`config.mk`:
```
export PLATFORM = asap7
export DESIGN_NAME = mod_count_ctrl
export DESIGN_NICKNAME = d
export VERILOG_FILES = /design/src/rtl/mod_count_ctrl.sv
export SDC_FILE = /design/constraint.sdc
export NUM_CORES = 1
export LEC_CHECK = 0
export ABC_AREA = 0
export CAP_MARGIN = 20
export CORE_MARGIN = 1.2
export CORE_UTILIZATION = 55
export CORNER = WC
export DETAILED_ROUTE_END_ITERATION = 12
export DONT_BUFFER_PORTS = 1
export GPL_TIMING_DRIVEN = 1
export PLACE_DENSITY = 0.75
export SETUP_SLACK_MARGIN = 30.0
export SYNTH_ARGS = -nofsm -noshare
export SYNTH_HDL_FRONTEND = slang
export SYNTH_SLANG_ARGS = --single-unit
```
`constraint.sdc`:
```
# times in ps, capacitances in fF
create_clock -name clk -period 360 [get_ports clk]
set_clock_uncertainty 5 [all_clocks]
set_input_delay 54 -clock clk [delete_from_list [all_inputs] [get_ports clk]]
set_output_delay 54 -clock clk [all_outputs]
set_load 1 [all_outputs]
```
`src/rtl/mod_count_ctrl.sv`:
```
`default_nettype none
// ---------------------------------------------------------------------------
// mod_count_ctrl : start/pause/stop sequencer for a programmable modulo counter
// Rev 1.0
// ---------------------------------------------------------------------------
module mod_count_ctrl #(
  parameter int WIDTH  = 3,
  parameter int WRAP_W = 4
) (
  input  logic              clk,
  input  logic              reset,
  input  logic              start,
  input  logic              pause,
  input  logic              stop,
  input  logic              tick,
  input  logic [WIDTH-1:0]  mod_val,
  input  logic [WRAP_W-1:0] wraps,
  output logic [WIDTH-1:0]  count,
  output logic [WRAP_W-1:0] wrap_cnt,
  output logic              tc,
  output logic              busy,
  output logic              done
);

  typedef enum logic [1:0] {
    IDLE  = 2'b00,
    RUN   = 2'b01,
    PAUSE = 2'b10,
    DONE  = 2'b11
  } state_t;

  state_t            state, state_n;
  logic [WIDTH-1:0]  count_n, mod_r, mod_n;
  logic [WRAP_W-1:0] wrap_n, wraps_r, wraps_n;
  logic [WRAP_W-1:0] wrap_inc;
  logic              tc_n;
  logic              last_wrap;

  assign wrap_inc  = wrap_cnt + 1'b1;
  // A zero budget means free-run, so it never terminates the sequence.
  assign last_wrap = (wraps_r != '0) && (wrap_inc == wraps_r);

  always_comb begin
    state_n = state;
    count_n = count;
    wrap_n  = wrap_cnt;
    tc_n    = 1'b0;
    mod_n   = mod_r;
    wraps_n = wraps_r;

    case (state)
      IDLE, DONE: begin
        if (stop) begin
          state_n = IDLE;
          count_n = '0;
          wrap_n  = '0;
        end else if (start) begin
          state_n = RUN;
          mod_n   = mod_val;
          wraps_n = wraps;
          count_n = '0;
          wrap_n  = '0;
        end
      end

      RUN: begin
        if (stop) begin
          state_n = IDLE;
          count_n = '0;
          wrap_n  = '0;
        end else if (pause) begin
          state_n = PAUSE;
        end else if (tick) begin
          if (count == mod_r) begin
            count_n = '0;
            wrap_n  = wrap_inc;
            tc_n    = 1'b1;
            if (last_wrap) begin
              state_n = DONE;
            end
          end else begin
            count_n = count + 1'b1;
          end
        end
      end

      PAUSE: begin
        // The tick on the release cycle is dropped; counting resumes next cycle.
        if (stop) begin
          state_n = IDLE;
          count_n = '0;
          wrap_n  = '0;
        end else if (!pause) begin
          state_n = RUN;
        end
      end

      default: begin
        state_n = IDLE;
        count_n = '0;
        wrap_n  = '0;
      end
    endcase
  end

  always_ff @(posedge clk or posedge reset) begin
    if (reset) begin
      state    <= IDLE;
      count    <= '0;
      wrap_cnt <= '0;
      tc       <= 1'b0;
      mod_r    <= '0;
      wraps_r  <= '0;
    end else begin
      state    <= state_n;
      count    <= count_n;
      wrap_cnt <= wrap_n;
      tc       <= tc_n;
      mod_r    <= mod_n;
      wraps_r  <= wraps_n;
    end
  end

  assign busy = (state == RUN) || (state == PAUSE);
  assign done = (state == DONE);

endmodule
`default_nettype wire

```
# Word level (Yosys, flattened, before mapping)
# Cells that the tools add are included.
# classes
add_sub_neg	2
eq_ne	14
muxes	31
n_bitwise	1
n_reduce_logical	9
# op_table
op	count
4-bit two-way mux	7
3-bit two-way mux	7
2-bit two-way mux	9
3-bit inequality test (second input constant)	5
4-bit inequality test (second input constant)	3
4-bit case mux with 3 select lines	1
5-bit AND reduction	2
3-bit case mux with 3 select lines	1
2-bit case mux with 3 select lines	1
1-bit two-way mux	5
4-bit by 1-bit adder with 4-bit output (second input constant)	1
2-bit == test (second input constant)	2
4-bit == test	1
4-bit AND reduction	1
4-bit nonzero test	1
3-bit by 1-bit adder with 3-bit output (second input constant)	1
3-bit == test	1
3-bit AND reduction	1
2-bit by 1-bit == test with 1-bit output (second input constant)	1
2-bit logical NOT	1
2-bit inequality test (second input constant)	1
2-bit OR reduction	1
1-bit logical AND	1
1-bit logical OR	1
1-bit NOT	1
# totals
reg_bits	17

# Longest topological paths before layout
# Gate-level depths: netlist (run 1).
# depth
depth_word	9
depth_mapped	7
depth_no_buf	5

# Worst setup path after synthesis (run 1)
# OpenSTA, ideal clock, no wires.
# synth_path
path_type	reg2reg
start	register count[1]
end	register wrap_cnt[1]
setup_ps	35.4
arrival_time_ps	344.5
t_required_ps	319.6
path_slack_ps	-24.9
stages_incl_launch_ff	7
n_path_buf	1
synth_period_minus_slack_ps	384.9
path_cell_list	DFFASRHQNx1 XNOR2x2 AND3x1 AND3x1 BUFx6f AND3x1 AO221x2
# synth_between
elab_chain_len	3
# synth_lines
item	line	rtl
from (decl)	18	output logic [WIDTH-1:0] count,
from (signal assigned)	116	count <= count_n;
3-bit == test	74	if (count == mod_r) begin
3-bit inequality test (no line)	--	
5-bit AND reduction (no line)	--	
to (signal assigned)	117	wrap_cnt <= wrap_n;
to (decl)	19	output logic [WRAP_W-1:0] wrap_cnt,
# Every way passes these cells.
# A chain may end at the register's enable or synchronous reset.

# Worst setup path after layout (run 1)
# layout_path
start	register wrap_cnt[0]
end	register state[1]
# layout_between
elab_chain_len	5
# layout_lines
item	line	rtl
4-bit by 1-bit adder with 4-bit output	39	assign wrap_inc = wrap_cnt + 1'b1;
4-bit == test	41	assign last_wrap = (wraps_r != '0) && (wrap_inc == wraps_r);
1-bit logical AND	41	
4-bit inequality test (no line)	--	
5-bit AND reduction (no line)	--	
to (signal assigned)	115	state <= state_n;
to (decl)	32	state_t state, state_n;
# Every way passes these cells.

==> impl_metrics.csv, run 1 <==
group,metric,value,unit
clock_tree,cts_made_buffers,3,
detailed_routing,wl_m2,112,um
detailed_routing,wl_m4,34,um
place,hpwlAfterDp,213.4,um
sta,period_share,1.063,
cells_and_area,nNetsFinal,182,
synth,ys.flop_type,"DFFASRHQNx1",
sta,hold_viol,0,
critical_path,cp_data_arrival_time,421,ps
sta,rsz0062_at_grt,"yes",
cells_and_area,final_cell_mix,"BUFx2 (34), INVx1 (17), DFFASRHQNx1 (17), TIEHIx1 (17)",
floorplan,die_y,7.750,um
critical_path,cp_max_fo,5,
critical_path,cp-start-kind,"flop",
clock_tree,root_buffer,"BUFx2",
clock_tree,cts_tree,"done",
place,place_inst,186,
status,violations,"setup timing",
synth,synthesis.area,15.75,um^2
critical_path,critPathKind,"flop to flop",
global_routing,grt_overflow,0,
sta,setup_viol,5,
synth,syn_area_per_cell,0.1406,um^2
place,gp_congestion,0.4683,
synth,synthesis.instances,112,
floorplan,ios,23,
detailed_routing,vias_per_cell,5.573,
detailed_routing,post_drt_wl_per_cell,1.481,um
sta,setup_slack,-22.74,ps
synth,synth_seq_area_share,0.4093,
global_routing,grt_max_degree,18,
floorplan,core-area,27.15,um^2
critical_path,regToRegSetupSlack,-23,ps
place,portBuffers,0,
global_routing,grt_pass1_wl,486,um
cells_and_area,mostFrequentLayoutCell,"BUFx2",
pwr,p_leak,221.3,nW
global_routing,grt_pass1_vias,1093,
clock_tree,htreeDepth,1,
cells_and_area,final_cells,206,
status,outcome,"finished, violations left",
clock_tree,clk_latency,66,ps
synth,async_reset_ff_frac,1.000,
synth,yosysUniqueCellTypes,27,
cells_and_area,drive_gt1_frac,0.4881,
detailed_routing,wl,305,um
pwr,ir_drop,0.003039,V
critical_path,required,398,ps
sta,timing.fmax,2613,MHz
cells_and_area,antenna_cells,0,
pwr,power.density,5498,nW/um^2
floorplan,initial_core_util,0.5800,
sta,drv_slew,0,
detailed_routing,ant_nets,0,
detailed_routing,vias,1148,
cells_and_area,syn2layout_area_growth,30.74,%
sta,worst_pin_slew,224.7,ps
detailed_routing,drtIter0Drc,13,
synth,synth_top_area_frac,0.4093,
critical_path,endpoint_kind,"flop",
place,place_ws,-24.84,ps
floorplan,chipWidth,7.750,um
flow_run,drv_cap,0,
detailed_routing,firstDrtPassIters,2,
clock_tree,cts_sinks,17,
synth,synth-seq-cells,17,
sta,slew_headroom,0.2977,
synth,yosysTopAreaCell,"DFFASRHQNx1",
sta,layout_min_cycle_time,382.7,ps
synth,synth_area_leaders,"DFFASRHQNx1 (41%), XNOR2x2 (7.1%), OA21x2 (5.8%), NAND2x1 (5.0%), INVx1 (4.7%)",
clock_tree,path_clk_slew,44,ps
global_routing,grt_usage,0.06459,
detailed_routing,wl_m3,146,um
detailed_routing,drc,0,
floorplan,die_area,60.06,um^2
hold_path,hold_path_class,"input pin to flop",
clock_tree,cts.path.max_buffers,2,
floorplan,row_count,19,
synth,yosys_warnings,1,
==> power breakdown <==
| part | leakage, nW | switching, W | internal, W |
|---|---|---|---|
| clock | 3.77 | 0.0000132 | 0.00000879 |
| combinational | 180 | 0.0000185 | 0.0000280 |
| sequential | 37.8 | 0.00000457 | 0.0000400 |
==> what timing repair did <==
action                                  in CTS  in global routing
endpoints found under the hold margin        9                  0
hold buffers                                10                  0
resized for setup                           10                  4
endpoints found under the setup margin      19                 21
cloned                                       1                  0
setup buffers                                4                  3
pin swaps                                   11                  5
==> cell usage after synthesis, types with 2 or more instances <==
| library cell | number |
|---|---|
| NOR2x1 | 4 |
| BUFx6f | 3 |
| AO21x1 | 5 |
| AND2x2 | 6 |
| AND3x1 | 8 |
| OAI21x1 | 3 |
| BUFx4f | 2 |
| OR2x2 | 2 |
| OA21x2 | 9 |
| DFFASRHQNx1 | 17 |
| OA211x2 | 2 |
| XOR2x2 | 4 |
| INVx1 | 17 |
| XNOR2x2 | 7 |
| OR3x1 | 3 |
| NAND2x1 | 9 |
==> logic make-up after synthesis <==
kind of cell    after synthesis  share of synthesized area
compound gates               23                     0.1602
other cells                   1                   0.002778
simple gates                 38                     0.2259
buf+inv                      22                    0.08981
flops                        17                     0.4093
xor+xnor                     11                     0.1120
==> final cells by class <==
type / instances / area, um^2
tie: 17 / 0.7436
sequential: 17 / 6.444
timing repair buffer: 40 / 3.120
clock buffer: 4 / 0.2916
tap: 38 / 1.108
fill: 135 / 6.561
inverter: 17 / 0.7436
multi-input combinational: 73 / 8.136
==> critical path, stage by stage (launching register included) <==
cell and delay [ps]:
DFFASRHQNx1 126, XOR2x2 68, OA22x2 33, AND4x1 42, OR5x1 30, AND5x1 56
==> routing by layer <==
layer / GRT usage / share of wire / vias up
M5: 0.02514 / 0.036 / 0
M4: 0.03011 / 0.11 / 13
M1: - / - / 460
M2: 0.1332 / 0.37 / 612
M3: 0.1282 / 0.48 / 63
M7: 0 / 0 / -
M6: 0 / 0 / 0
==> final timing paths <==
check	startpoint	to	depth (start not counted)
worst max register to register	wrap_cnt[0]$_DFFE_PP0P_	state[1]$_DFFE_PP0P_	5
worst min-delay path	stop	state[0]$_DFFE_PP0P_	3
min in group asynchronous	reset	state[1]$_DFFE_PP0P_	1
worst max-delay path	wrap_cnt[0]$_DFFE_PP0P_	state[1]$_DFFE_PP0P_	5
max in group asynchronous	reset	state[0]$_DFFE_PP0P_	1
worst min register to register	wraps_r[1]$_DFFE_PP0P_	wraps_r[1]$_DFFE_PP0P_	2
==> per-stage QoR <==
stage          area, um^2  hold slack [ps]   power [W]    util  setup TNS (ps)
6_report            20.59            4.730   0.0001132  0.7583          -42.01
5_1_grt             20.59            4.009   0.0001180  0.7583          -116.4
4_1_cts             20.46          0.03968   0.0001133  0.7535          -46.64
3_5_place_dp        18.78            59.02  0.00008740  0.6917          -167.3
3_3_place_gp        18.78            58.49  0.00008689  0.6917          -77.72
2_1_floorplan       16.50            56.83  0.00007853       -          -66.73
==> registers in the layout, indices dropped and copies added (netlist names) <==
signal    count
count         3
state         2
wraps_r       4
tc            1
wrap_cnt      4
mod_r         3
(Power assumes the default switching activity.)
==> run 2, diff against run 1 <==
- CTS_BUF_LIST: not set -> BUFx4_ASAP7_75t_R BUFx8_ASAP7_75t_R
==> run 2 against run 1 <==
- the run still ends with setup timing unresolved
- combinational power increased by 2%
- sequential share of layout area decreased by 0.46 points
- global-route usage increased by 0.14 points
- largest cell class unchanged
- fmax decreased by 0.15%
==> impl_metrics.csv, run 2 (synthesized netlist as in run 1, its figures left out) <==
group,metric,value,unit
global_routing,grt_max_degree,18,
sta,fin_setup_tns,-29.62,ps
sta,drv_slew,0,
detailed_routing,wl,305,um
floorplan,row_count,19,
detailed_routing,post_drt_wl_per_cell,1.473,um
clock_tree,cts_sinks,17,
place,portBuffers,0,
floorplan,die_area,60.06,um^2
clock_tree,root_buffer,"BUFx4",
cells_and_area,nFillCells,141,
cells_and_area,final_cells,207,
hold_path,min_delay_worst_endpoint,"state[0]$_DFFE_PP0P_",
cells_and_area,top_regs,"wrap_cnt x4, wraps_r x4",
sta,period_share,1.065,
critical_path,critPathKind,"flop to flop",
cells_and_area,fin_area,20.89,um^2
cells_and_area,mostFrequentLayoutCell,"BUFx2",
clock_tree,cts_tree,"done",
place,gp_congestion,0.4683,
hold_path,hold_path_class,"input pin to flop",
clock_tree,clk_latency,72,ps
critical_path,required,401,ps
detailed_routing,firstDrtPassIters,2,
cells_and_area,drive_gt1_frac,0.4911,
cells_and_area,syn2layout_area_growth,32.69,%
status,violations,"setup timing",
sta,worst_pin_slew,229.6,ps
pwr,power.density,5796,nW/um^2
detailed_routing,drc,0,
clock_tree,htreeDepth,1,
pwr,totalPowerFinal,0.0001211,W
hold_path,worstHoldStart,"stop",
status,outcome,"finished, violations left",
detailed_routing,vias_per_cell,5.551,
sta,hold_viol,0,
clock_tree,cts_made_buffers,3,
critical_path,r2r-end,"state[1]$_DFFE_PP0P_",
clock_tree,path_clk_slew,30,ps
place,place_inst,186,
sta,setup_viol,3,
sta,rsz0062_at_grt,"yes",
clock_tree,cts.path.max_buffers,2,
detailed_routing,ant_nets,0,
place,placed_area,18.78,um^2
floorplan,ios,23,
floorplan,chipWidth,7.750,um
sta,timing.fmax,2609,MHz
critical_path,cp-start-kind,"flop",
pwr,ir_drop,0.003104,V
critical_path,cp_data_arrival_time,425,ps
critical_path,endpoint_kind,"flop",
floorplan,die_y,7.750,um
detailed_routing,vias,1149,
critical_path,worstRegToRegCells,5,
floorplan,initial_core_util,0.5800,
cells_and_area,nNetsFinal,183,
floorplan,core-area,27.15,um^2
critical_path,worstReg2RegStart,"wrap_cnt[0]$_DFFE_PP0P_",
flow_run,drv_cap,0,
sta,layout_min_cycle_time,383.3,ps
critical_path,cp_max_fo,5,
global_routing,grt_usage,0.06596,
place,place_ws,-24.84,ps
hold_path,hold_depth,3,
sta,slew_headroom,0.2824,
global_routing,grt_overflow,0,
detailed_routing,drtIter0Drc,22,
critical_path,regToRegSetupSlack,-23,ps
pwr,p_leak,229.1,nW
cells_and_area,antenna_cells,0,
sta,setup_slack,-23.32,ps
global_routing,grt_pass1_wl,501,um
cells_and_area,final_cell_mix,"BUFx2 (31), INVx1 (17), DFFASRHQNx1 (17), TIEHIx1 (17)",
global_routing,grt_pass1_vias,1132,
place,hpwlAfterDp,213.4,um
## run 2: cell types whose count changed in the layout (fill, tap and decap cells not counted), sizes merged
cell / change
BUF: +1
## run 2: critical path, cell delays in order, from the launching register on
cell and delay, ps:
DFFASRHQNx1 122, XOR2x2 68, OA22x2 33, AND4x1 42, OR5x1 30, AND5x1 57
## run 2: cell type report
type | instances | area, um^2 | area share
flip-flops and latches | 17 | 6.444 | 0.3084
multi-input cells | 73 | 8.136 | 0.3894
tie cells | 17 | 0.7436 | 0.03559
inverters | 17 | 0.7436 | 0.03559
repair buffers | 41 | 3.310 | 0.1584
well taps | 38 | 1.108 | 0.05304
clock buffers | 4 | 0.4082 | 0.01954
## run 2: power breakdown
group          total [W]  switching [W]  internal (W)
logic          0.0000475      0.0000186     0.0000287
clock network  0.0000289      0.0000133     0.0000156
registers      0.0000448     0.00000455     0.0000402
## run 2: worst max-delay path by stage
stage | start | endpoint | slack, ps | cells after the start
finish | wrap_cnt[0]$_DFFE_PP0P_ | state[1]$_DFFE_PP0P_ | -23 | 5
global route | wrap_cnt[0]$_DFFE_PP0P_ | state[1]$_DFFE_PP0P_ | -31 | 5
CTS | wrap_cnt[0]$_DFFE_PP0P_ | state[1]$_DFFE_PP0P_ | -21 | 5
detailed placement | wrap_cnt[0]$_DFFE_PP0P_ | state[1]$_DFFE_PP0P_ | -25 | 5
global placement | wrap_cnt[0]$_DFFE_PP0P_ | state[1]$_DFFE_PP0P_ | -20 | 5
floorplan | count[1]$_DFFE_PP0P_ | wrap_cnt[1]$_DFFE_PP0P_ | -23 | 6
## run 2: stage by stage
step / hold slack [ps] / utilization
after floorplan: 56.83 / -
after global placement: 58.49 / 0.6917
after detailed placement: 59.02 / 0.6917
after CTS: 1.923 / 0.7658
after global routing: 4.352 / 0.7696
final: 1.653 / 0.7696
## run 2: timing repair
action	in CTS	in global routing
cloned	1	0
hold buffers	10	0
setup endpoints to repair	19	20
resized for setup	14	2
setup buffers	5	1
hold endpoints to repair	9	0
pin swaps	14	3
## run 2: per-layer routing
metal,routed length (um),track usage,vias to the layer above
M7,0,0,-
M6,0,0,0
M5,10,0.02299,0
M4,35,0.02731,12
M3,148,0.1362,58
M2,110,0.1354,617
M1,-,-,462
